===== config.mk =====
export PLATFORM = asap7
export DESIGN_NAME = iommu_ptw_ls_initiator
export DESIGN_NICKNAME = d
export VERILOG_FILES = /design/src/rtl/iommu_ptw_ls_initiator.sv
export SDC_FILE = /design/constraint.sdc
export NUM_CORES = 1
export LEC_CHECK = 0
export ABC_AREA = 1
export CORE_AREA = 2 2 42.7 42.9
export CORNER = TC
export CTS_CLUSTER_DIAMETER = 40
export DETAILED_ROUTE_END_ITERATION = 7
export DIE_AREA = 0 0 44.7 44.9
export DONT_BUFFER_PORTS = 1
export SYNTH_ARGS = -nofsm -noshare
export SYNTH_HDL_FRONTEND = slang
export SYNTH_SLANG_ARGS = --single-unit

===== constraint.sdc =====
# times in ps, capacitances in fF
create_clock -name clk -period 1863 [get_ports clk]
set_clock_uncertainty 20 [all_clocks]
set_input_delay 372.6 -clock clk [delete_from_list [all_inputs] [get_ports clk]]
set_output_delay 372.6 -clock clk [all_outputs]
set_load 10 [all_outputs]

===== src/rtl/iommu_ptw_ls_initiator.sv =====
// iommu_ptw_ls_initiator: requester-side front end of the IOMMU walker
// load/store port.
//
// Round-robin arbitration among MAX_PW walker contexts. The winner is issued
// on the shared port with a four-phase irdy/trdy handshake and tagged with
// its context index. Tagged load/AMO returns come back through a matching
// four-phase handshake and are routed to the owning context.
//
// Ports:
//   clk, rst                  clock, asynchronous active-high reset
//   c_req_valid_i/ready_o     per-context request handshake (ready = 1-cycle pulse)
//   c_req_addr/op/size_i      per-context request fields, packed by context
//   c_rsp_valid_o             per-context 1-cycle response pulse
//   c_rsp_data/acc_fault/poison_o  last captured return fields
//   ls_addr/op/tag/size_o     issued request, stable while ls_req_irdy_o
//   ls_req_irdy_o/trdy_i      request four-phase handshake
//   ld_data/acc_fault/poison/tag_i  return fields
//   ld_data_irdy_i/trdy_o     return four-phase handshake
//   unexp_rsp_o               sticky: return for a tag with nothing outstanding
module iommu_ptw_ls_initiator #(
    parameter int MAX_PW = 4,
    localparam int TW = (MAX_PW > 1) ? $clog2(MAX_PW) : 1
) (
    input  logic                  clk,
    input  logic                  rst,
    input  logic [MAX_PW-1:0]     c_req_valid_i,
    output logic [MAX_PW-1:0]     c_req_ready_o,
    input  logic [46*MAX_PW-1:0]  c_req_addr_i,
    input  logic [2*MAX_PW-1:0]   c_req_op_i,
    input  logic [7*MAX_PW-1:0]   c_req_size_i,
    output logic [MAX_PW-1:0]     c_rsp_valid_o,
    output logic [511:0]          c_rsp_data_o,
    output logic                  c_rsp_acc_fault_o,
    output logic                  c_rsp_poison_o,
    output logic [45:0]           ls_addr_o,
    output logic [1:0]            ls_op_o,
    output logic [TW-1:0]         ls_tag_o,
    output logic [6:0]            ls_size_o,
    output logic                  ls_req_irdy_o,
    input  logic                  ls_req_trdy_i,
    input  logic [511:0]          ld_data_i,
    input  logic                  ld_acc_fault_i,
    input  logic                  ld_poison_i,
    input  logic [TW-1:0]         ld_tag_i,
    input  logic                  ld_data_irdy_i,
    output logic                  ld_data_trdy_o,
    output logic                  unexp_rsp_o
);

    // Op encoding: LOAD=0, STORE=1, AMO=2. Only STORE is special here.
    localparam logic [1:0] OP_STORE = 2'd1;
    localparam int NT = 2 ** TW;

    typedef enum logic [1:0] {Q_IDLE, Q_REQ, Q_REL} q_state_t;
    typedef enum logic {R_IDLE, R_REL} r_state_t;

    q_state_t q_state, q_nxt;
    r_state_t r_state, r_nxt;

    logic [45:0] addr_a [MAX_PW];
    logic [1:0]  op_a   [MAX_PW];
    logic [6:0]  size_a [MAX_PW];

    for (genvar g = 0; g < MAX_PW; g++) begin : g_unpack
        assign addr_a[g] = c_req_addr_i[46*g +: 46];
        assign op_a[g]   = c_req_op_i[2*g +: 2];
        assign size_a[g] = c_req_size_i[7*g +: 7];
    end

    logic [MAX_PW-1:0] outstanding;
    logic [MAX_PW-1:0] elig;
    logic [MAX_PW-1:0] set_mask;
    logic [MAX_PW-1:0] clr_mask;
    logic [NT-1:0]     out_pad;
    logic [TW-1:0]     rr;
    logic [TW-1:0]     win;
    logic [TW-1:0]     idx;
    int                cand;
    logic              found;
    logic              grant;
    logic              irdy_nxt;
    logic              cap;
    logic              hit;
    logic              trdy_nxt;

    assign elig = c_req_valid_i & ~outstanding;

    // First eligible context at or after rr, wrapping.
    always_comb begin
        found = 1'b0;
        win   = '0;
        idx   = '0;
        cand  = 0;
        for (int k = 0; k < MAX_PW; k++) begin
            cand = int'(rr) + k;
            if (cand >= MAX_PW) cand = cand - MAX_PW;
            idx = TW'(cand);
            if (!found && elig[idx]) begin
                found = 1'b1;
                win   = idx;
            end
        end
    end

    // Request FSM. irdy rises the cycle after the grant pulse, so Q_REQ
    // only waits for trdy once its own irdy is visible.
    always_comb begin
        q_nxt    = q_state;
        grant    = 1'b0;
        irdy_nxt = 1'b0;
        unique case (q_state)
            Q_IDLE: begin
                if (found) begin
                    grant = 1'b1;
                    q_nxt = Q_REQ;
                end
            end
            Q_REQ: begin
                if (ls_req_irdy_o && ls_req_trdy_i) q_nxt = Q_REL;
                else irdy_nxt = 1'b1;
            end
            Q_REL: begin
                if (!ls_req_trdy_i) q_nxt = Q_IDLE;
            end
            default: q_nxt = Q_IDLE;
        endcase
    end

    assign set_mask = (grant && op_a[win] != OP_STORE)
                      ? (MAX_PW'(1) << win) : '0;

    always_ff @(posedge clk or posedge rst) begin
        if (rst) begin
            q_state       <= Q_IDLE;
            rr            <= '0;
            c_req_ready_o <= '0;
            ls_req_irdy_o <= 1'b0;
            ls_addr_o     <= '0;
            ls_op_o       <= '0;
            ls_tag_o      <= '0;
            ls_size_o     <= '0;
        end else begin
            q_state       <= q_nxt;
            ls_req_irdy_o <= irdy_nxt;
            c_req_ready_o <= '0;
            if (grant) begin
                c_req_ready_o <= MAX_PW'(1) << win;
                ls_addr_o     <= addr_a[win];
                ls_op_o       <= op_a[win];
                ls_size_o     <= size_a[win];
                ls_tag_o      <= win;
                rr <= (win == TW'(MAX_PW - 1)) ? '0 : win + 1'b1;
            end
        end
    end

    // Return FSM, independent of the request side.
    always_comb begin
        r_nxt    = r_state;
        cap      = 1'b0;
        trdy_nxt = 1'b0;
        unique case (r_state)
            R_IDLE: begin
                if (ld_data_irdy_i) begin
                    cap      = 1'b1;
                    trdy_nxt = 1'b1;
                    r_nxt    = R_REL;
                end
            end
            R_REL: begin
                if (ld_data_irdy_i) trdy_nxt = 1'b1;
                else r_nxt = R_IDLE;
            end
            default: r_nxt = R_IDLE;
        endcase
    end

    // Padding lets an out-of-range tag (non power-of-two MAX_PW) read as
    // not outstanding instead of indexing past the vector.
    assign out_pad  = NT'(outstanding);
    assign hit      = cap && out_pad[ld_tag_i];
    assign clr_mask = hit ? (MAX_PW'(1) << ld_tag_i) : '0;

    always_ff @(posedge clk or posedge rst) begin
        if (rst) begin
            r_state           <= R_IDLE;
            ld_data_trdy_o    <= 1'b0;
            c_rsp_valid_o     <= '0;
            c_rsp_data_o      <= '0;
            c_rsp_acc_fault_o <= 1'b0;
            c_rsp_poison_o    <= 1'b0;
            unexp_rsp_o       <= 1'b0;
        end else begin
            r_state        <= r_nxt;
            ld_data_trdy_o <= trdy_nxt;
            c_rsp_valid_o  <= clr_mask;
            if (cap) begin
                c_rsp_data_o      <= ld_data_i;
                c_rsp_acc_fault_o <= ld_acc_fault_i;
                c_rsp_poison_o    <= ld_poison_i;
            end
            if (cap && !hit) unexp_rsp_o <= 1'b1;
        end
    end

    // Clear wins over set for the same context in the same cycle.
    always_ff @(posedge clk or posedge rst) begin
        if (rst) outstanding <= '0;
        else outstanding <= (outstanding | set_mask) & ~clr_mask;
    end

endmodule

==> results.cfg, run 1 <==
[status]
status = complete, but fails checks
violations = slew limit

[timing]
slew_violations = 70
finalHoldViolations = 0
setup_tns_ps = 0
hold_ws_ps = 37.7
period_share_pct = 42.4
maxSlewHeadroom_pct = -11.6
grt_setup_unrepaired = false
period_minus_slack_ps = 790
setup_viol = 0
fmax_mhz = 1270
worstMarginPinSlew_ps = 357

[power_and_ir_drop]
p_leak_uw = 0.261
pwr_density_cell_nw_per_um2 = 3380
ir_worst_vdd_mv = 1.81
power_uw = 1530

[synth]
synth_compound_area_share_pct = 17.9
avgSynthCellArea_um2 = 0.135
synth_comb_area_leader = compound AO/OA/AOI/OAI gates
synthesis.area_um2 = 410
ys_ff_latch = 590
synth_cell_types = 27
syn_inst = 3038
synth_warnings = 1
synthSimpleGateAreaFrac_pct = 14.6
synthXorXnorAreaFrac_pct = 0.0781
synth_fa_ha_area_share_pct = 0
yosysSeqAreaShare_pct = 54.5

[cells_and_area]
mostFrequentLayoutCell = INVx1
drive_gt1_share_pct = 3.27
antenna_cells = 0
fin_nets = 4230
syn_to_final_growth_pct = 10.3
fillers = 7370
final_cell_mix = INVx1, DFFASRHQNx1, TIEHIx1, AO21x1, AND3x1
post-route-util_pct = 27.5

[drt]
routed_wl_um = 17500
vias = 30000
drt_iter0_markers = 839
antenna_left = 0
route.detailed.wl_per_inst_um = 4.49
drtPass1Iterations = 4
drc = 0
avgViaCountPerCell = 7.71

[floorplan]
fp-row-count = 150
pin_count = 1326
core_um2 = 1640
fp.dieW_um = 44.7
die_h_um = 44.9
start_util_pct = 25.0
dieArea_um2 = 2010

[worst_setup_path]
r2r_end = ls_addr_o[23]
worstSetupPathType = input pin to flip-flop
cp-startpoint = ld_data_irdy_i
crit_chain = AND2x2 > INVx4 > BUFx6f > BUFx3 > AO21x1
critPathMaxStageDelay_ps = 117
end_kind = flip-flop
crit_buf_inv = 3
arrival_ps = 846
rr_worst_depth = 14
reg2reg_slack_ps = 1198
crit_fanout = 95
cp.required_ps = 1919
crit_slowest_cell = BUFx3
start_kind = input pin
r2r_start = rr[0]
crit_family = buffers and inverters

[clock_network]
cts_setup_buffers = 0
clock_latency_ps = 104
clock_sinks = 590
hold_buffers = 0
cts_tree = built
clockBufferDepth = 3
cts_buffers = 37
cts_root_buf = BUFx8
cts_resized = 0
htree_levels = 2
clkTransAtPathRegs_ps = 17

[place]
port_buffers = 0
gp_congestion = 0.625
hpwl_um = 14200

[global_route]
grt_pass1_wl_um = 22500
track_usage_pct = 9.87
grt_start_max_net_pins = 158
grt_pass1_vias = 25800
overflow = 0

[worst_hold_path]
min_to = unexp_rsp_o
hp-class = flip-flop to flip-flop
min_path_cells = 1
worstHoldStart = unexp_rsp_o

[job]
cap_violations = 0
cell usage after synthesis, drive strengths merged:
cell type,count,area [um^2]
OAI22,107,15.6
AOI211,1,0.175
XNOR2,1,0.160
INV,823,36.1
TIEHI,1,0.0437
XOR2,1,0.160
AND4,1,0.102
AND2,5,0.437
BUF,209,17.0
DFFASRHQN,590,224
OAI21,74,8.63
OR3,3,0.262
NAND2,128,11.4
NAND3,1,0.160
AO21,520,45.5
NOR2,24,2.22
AND3,520,45.5
AOI21,29,3.38
per-stage QoR:
stage	setup slack, ps	instances	cell area [um^2]
after floorplan	652	3627	436
after global placement	1028	3820	434
after detailed placement	1022	3820	434
after CTS	1135	3887	451
after global routing	1098	3890	453
final	1073	3890	453
metal layers:
metal,part of all wire [%],vias to the layer above,wire (um),track usage (%)
M1,-,9778,-,-
M2,27,16300,4690,16.2
M3,38,2846,6570,15.8
M4,19,1017,3380,9.19
M5,16,20,2840,8.92
M6,0.051,4,9,0.0394
M7,0,-,0,0
logic make-up (layout without fill, tap and decap cells):
group / Yosys count / count (layout)
other: 1 / 590
AOI/OAI and AO/OA: 731 / 731
DFF: 590 / 590
xor gates and xnor gates: 2 / 2
and+or+nand+nor: 682 / 682
buffers and inverters: 1032 / 919
report_power, final:
group / switching (uW) / total (uW) / internal [uW] / leakage [uW]
Combinational: 612 / 804 / 192 / 0.136
Sequential: 23.6 / 410 / 386 / 0.100
Clock: 151 / 315 / 165 / 0.0243
how the worst max path moves through the flow:
| stage | endpoint | cells past startpoint |
|---|---|---|
| final | c_rsp_data_o[290] | 5 |
| after global routing | ls_addr_o[22] | 10 |
| after CTS | ls_addr_o[20] | 10 |
| after detailed placement | ls_addr_o[9] | 10 |
| after global placement | ls_addr_o[19] | 10 |
| after floorplan | c_req_ready_o[0] | 1 |
sequential cells by signal, indices dropped and copies added (netlist names):
| name | cells |
|---|---|
| c_req_ready_o | 4 |
| c_rsp_acc_fault_o | 1 |
| c_rsp_data_o | 512 |
| c_rsp_poison_o | 1 |
| c_rsp_valid_o | 4 |
| ls_addr_o | 46 |
| ls_op_o | 2 |
| ls_req_irdy_o | 1 |
| ls_size_o | 7 |
| ls_tag_o | 2 |
| out_pad | 4 |
| q_state | 2 |
| r_state | 1 |
| rr | 2 |
| unexp_rsp_o | 1 |
layout make-up:
type	instances	area, um^2	share of cell area [%]
clock inverter	13	2.87	0.635
clock buffer	54	14.2	3.13
tie	590	25.8	5.70
multi-input combinational	1415	134	29.5
inverter	823	36.2	8.00
sequential	590	224	49.4
timing repair buffer	29	5.28	1.17
tap	376	11.0	2.42
Note: power is estimated with default switching activity, not from simulation.
==> run 2, diff against run 1 <==
Settings changed: CORE_AREA 2 2 42.7 42.9 to 2 2 42.8 43, DIE_AREA 0 0 44.7 44.9 to 0 0 44.8 45.
Clock period 1863 ps to 770 ps, I/O delays scaled along.
==> run 2 against run 1 <==
  * The run now ends clean
  * Global-route usage down 0.10 points
  * Largest cell class unchanged
  * Cell count rose by 0.31%
  * Non-clock buffer count grew 7
  * Combinational power is 140% higher
  * Register-to-register slack worse by 1100 ps
  * Via count is 0.51% lower
  * Worst setup slack worse by 950 ps
  * Sequential share of layout area is 0.26 points lower
==> results.cfg, run 2 (synthesis gave the netlist of run 1 again) <==
[worst_hold_path]
hp-class = input pin to async pin

[clock_network]
cts_buffers = 38
cts_resized = 0
cts_tree = built
cts_root_buf = BUFx8
hold_buffers = 0
cts_setup_buffers = 0
clkTransAtPathRegs_ps = 19
clockBufferDepth = 3
htree_levels = 2
clock_sinks = 590
clock_latency_ps = 106

[worst_setup_path]
crit_buf_inv = 3
r2r_end = ls_addr_o[34]
worstSetupPathType = flip-flop to flip-flop
crit_chain = INVx2 > AOI21x1 > NOR2x1 > NOR2x1 > NOR2x1 > NAND2x1 > NOR2x1 > INVx1 > OAI21x1 > NAND2x2 > BUFx6f > OAI22x1 > OAI21x1 > NAND2x1
arrival_ps = 721
r2r_start = rr[0]
rr_worst_depth = 14
crit_fanout = 32
critPathMaxStageDelay_ps = 130
start_kind = flip-flop
crit_cells = 14
end_kind = flip-flop
critical_path.most_common_cell = NOR2x1
cp.required_ps = 840
crit_family = simple AND/OR/NAND/NOR gates
reg2reg_slack_ps = 119
crit_slowest_cell = DFFASRHQNx1

[cells_and_area]
largest_reg_flops = 512
fin_nets = 4238
antenna_cells = 0
stdcell_count = 3902
top_regs = c_rsp_data_o x512, ls_addr_o x46, ls_size_o x7
regMostFlops = c_rsp_data_o
final_area_um2 = 455
final_cell_mix = INVx1, DFFASRHQNx1, TIEHIx1, AO21x1, AND3x1
syn_to_final_growth_pct = 10.9
mostFrequentLayoutCell = INVx1
drive_gt1_share_pct = 3.55

[drt]
antenna_left = 0
drc = 0
vias = 29900
avgViaCountPerCell = 7.65
routed_wl_um = 17400
drtPass1Iterations = 4
drt_iter0_markers = 775
route.detailed.wl_per_inst_um = 4.46

[floorplan]
core_um2 = 1660
fp-row-count = 151
fp.dieW_um = 44.8
start_util_pct = 24.7
die_h_um = 45
pin_count = 1326
dieArea_um2 = 2020

[global_route]
m2_usage_pct = 16.3
grt_start_max_net_pins = 175
grt_pass1_vias = 25900
grt_pass1_wl_um = 22400
busiest_layer = M2
overflow = 0
track_usage_pct = 9.77
use_m4_pct = 9.05
m3_usage_pct = 15.6

[timing]
worstMarginPinSlew_ps = 319
finalHoldViolations = 0
grt_setup_unrepaired = false
fmax_mhz = 1540
setup_tns_ps = 0
period_share_pct = 84.5
setup_viol = 0
maxSlewHeadroom_pct = 0.176
slew_violations = 0
period_minus_slack_ps = 651
hold_ws_ps = 14.8

[power_and_ir_drop]
pwr_density_cell_nw_per_um2 = 8170
ir_worst_vdd_mv = 6.55
p_leak_uw = 0.265
power_uw = 3720

[place]
gp_congestion = 0.618
port_buffers = 0
dp.cells = 3827
dpl_cell_area_um2 = 436
hpwl_um = 14200

[status]
status = finished clean

[job]
cap_violations = 0
-- run 2: layout make-up --
type	instances	area, um^2
tie cells	590	25.8
fillers	7420	1200
repair buffers	36	7.29
clock inverters	17	3.57
well taps	378	11.0
flip-flops and latches	590	224
inverters	823	36.3
clock buffers	53	13.7
multi-input cells	1415	134
-- run 2: how the worst max path moves through the flow --
stage / from / slack [ps] / endpoint
finish: rr[0] / 119 / ls_addr_o[34]
global route: rr[0] / 102 / ls_size_o[1]
CTS: rr[0] / 138 / ls_addr_o[31]
detailed placement: rr[0] / 149 / ls_size_o[1]
global placement: rr[0] / 154 / ls_addr_o[33]
floorplan: rst / 54 / c_req_ready_o[0]
-- run 2: through the flow --
stage	setup slack [ps]	utilization, %
2_1_floorplan	54.4	-
3_3_place_gp	154	26.2
3_5_place_dp	149	26.2
4_1_cts	138	27.3
5_1_grt	102	27.4
6_report	119	27.4
-- run 2: per-layer routing --
| layer | up-vias | routed length (um) |
|---|---|---|
| M5 | 10 | 2770 |
| M6 | 2 | 0 |
| M4 | 1001 | 3370 |
| M1 | 9796 | - |
| M7 | - | 0 |
| M3 | 2873 | 6490 |
| M2 | 16200 | 4760 |
-- run 2: where the power goes --
| group | internal [uW] | switching, uW | leakage [uW] |
|---|---|---|---|
| Clock | 392 | 370 | 0.0243 |
| Sequential | 934 | 57.2 | 0.100 |
| Combinational | 477 | 1490 | 0.140 |
| Total | 1800 | 1910 | 0.265 |
==> run 3, diff against run 2 <==
Clock period 770 ps to 660 ps, I/O delays scaled along.
==> run 3 against run 2 <==
  * Worst hold slack worse by 0.80 ps
  * Largest cell class unchanged
  * Sequential share of layout area up 0.060 points
  * Core utilization about the same
  * Fmax up 16%
  * Combinational power up 18%
  * Register-to-register slack worse by 22 ps
  * Critical path depth down 2
  * Sequential cell count unchanged
  * First-iteration DRC count up 8.3%
==> results.cfg, run 3 (synthesis gave the netlist of run 1 again) <==
[drt]
antenna_left = 0
routed_wl_um = 17600
avgViaCountPerCell = 7.67
drtPass1Iterations = 6
vias = 30000
route.detailed.wl_per_inst_um = 4.51
drc = 0
drt_iter0_markers = 839

[cells_and_area]
regMostFlops = c_rsp_data_o
drive_gt1_share_pct = 3.77
syn_to_final_growth_pct = 10.7
final_cell_mix = INVx1, DFFASRHQNx1, TIEHIx1, AO21x1, AND3x1
antenna_cells = 0
top_regs = c_rsp_data_o x512, ls_addr_o x46, ls_size_o x7
fin_nets = 4248
mostFrequentLayoutCell = INVx1
final_area_um2 = 455
largest_reg_flops = 512

[clock_network]
htree_levels = 2
clock_sinks = 590
cts_tree = built
cts_resized = 0
cts_buffers = 37
cts_setup_buffers = 0
cts_root_buf = BUFx8
clockBufferDepth = 3
clkTransAtPathRegs_ps = 17
hold_buffers = 1
clock_latency_ps = 103

[floorplan]
die_h_um = 45
fp.dieW_um = 44.8
pin_count = 1326
dieArea_um2 = 2020
fp-row-count = 151
core_um2 = 1660
start_util_pct = 24.7

[worst_setup_path]
end_kind = flip-flop
critical_path.most_common_cell = OAI21x1
crit_chain = BUFx3 > AOI21x1 > NOR2x1 > NOR2x1 > OAI21x1 > OAI21x1 > INVx3 > NAND2x2 > BUFx3 > OAI22x1 > OAI21x1 > NAND2x1
r2r_end = ls_addr_o[0]
start_kind = flip-flop
crit_buf_inv = 3
reg2reg_slack_ps = 97
cp-startpoint = rr[0]
worstSetupPathType = flip-flop to flip-flop
cp.required_ps = 719
arrival_ps = 622
rr_worst_depth = 12
critPathMaxStageDelay_ps = 93
r2r_start = rr[0]
crit_family = compound AO/OA/AOI/OAI gates
crit_slowest_cell = DFFASRHQNx1
crit_fanout = 20

[timing]
period_minus_slack_ps = 563
period_share_pct = 85.3
grt_setup_unrepaired = false
finalHoldViolations = 0
fmax_mhz = 1780
slew_violations = 0
setup_viol = 0
setup_ws_ps = 97.0
maxSlewHeadroom_pct = 1.85
worstMarginPinSlew_ps = 314
hold_ws_ps = 14.0
setup_tns_ps = 0

[global_route]
grt_pass1_wl_um = 22600
grt_pass1_vias = 25600
overflow = 0
grt_start_max_net_pins = 192
track_usage_pct = 9.93

[place]
dp_slack_ps = 104
gp_congestion = 0.614
hpwl_um = 14500
dpl_cell_area_um2 = 437
port_buffers = 0

[status]
status = finished clean

[worst_hold_path]
min_path_cells = 1
hp-class = input pin to flip-flop
worstHoldStart = ld_tag_i[0]
min_to = c_rsp_valid_o[3]

[power_and_ir_drop]
pwr_density_cell_nw_per_um2 = 9500
ir_worst_vdd_mv = 3.79
p_leak_uw = 0.264
power_uw = 4320

[job]
cap_violations = 0
run 3: cell types whose count changed in the layout (fill, tap and decap cells not counted), moves of 2 or more:
cell        change
BUFx6f          -2
BUFx3          +10
BUFx2           -2
INVx3           +5
CKINVDCx16      -2
BUFx8           +4
run 3: through the flow:
| stage | std cells | util [%] |
|---|---|---|
| floorplan | 3627 | - |
| global placement | 3838 | 26.3 |
| detailed placement | 3838 | 26.3 |
| CTS | 3906 | 27.3 |
| global route | 3910 | 27.4 |
| finish | 3910 | 27.4 |
run 3: how the worst max path moves through the flow:
stage               slack, ps  depth (start not counted)          endpoint
CTS                       105                         12      ls_addr_o[5]
finish                     97                         12      ls_addr_o[0]
global placement          113                         12      ls_addr_o[0]
global route               79                         12      ls_size_o[2]
floorplan                 105                          1  c_req_ready_o[0]
detailed placement        104                         12      ls_addr_o[0]
run 3: routing by layer:
layer / track usage, % / wire length [um] / up-vias
M7: 0 / 0 / -
M4: 9.26 / 3420 / 974
M5: 8.86 / 2820 / 8
M1: - / - / 9814
M3: 15.9 / 6670 / 2923
M2: 16.4 / 4740 / 16300
M6: 0.0394 / 8 / 2
run 3: final cells by class:
class	instances	area, um^2
Fill cell	7394	1210
Sequential cell	590	224
Multi-Input combinational cell	1415	134
Inverter	823	36.3
Tie cell	590	25.8
Clock buffer	50	13.3
Tap cell	378	11.0
Timing Repair Buffer	47	8.12
Clock inverter	17	2.61
run 3: power breakdown:
group / total (uW) / switching (uW) / internal (uW)
Combinational: 2320 / 1740 / 571
Sequential: 1150 / 62.6 / 1090
Clock: 851 / 414 / 437
Total: 4320 / 2220 / 2100
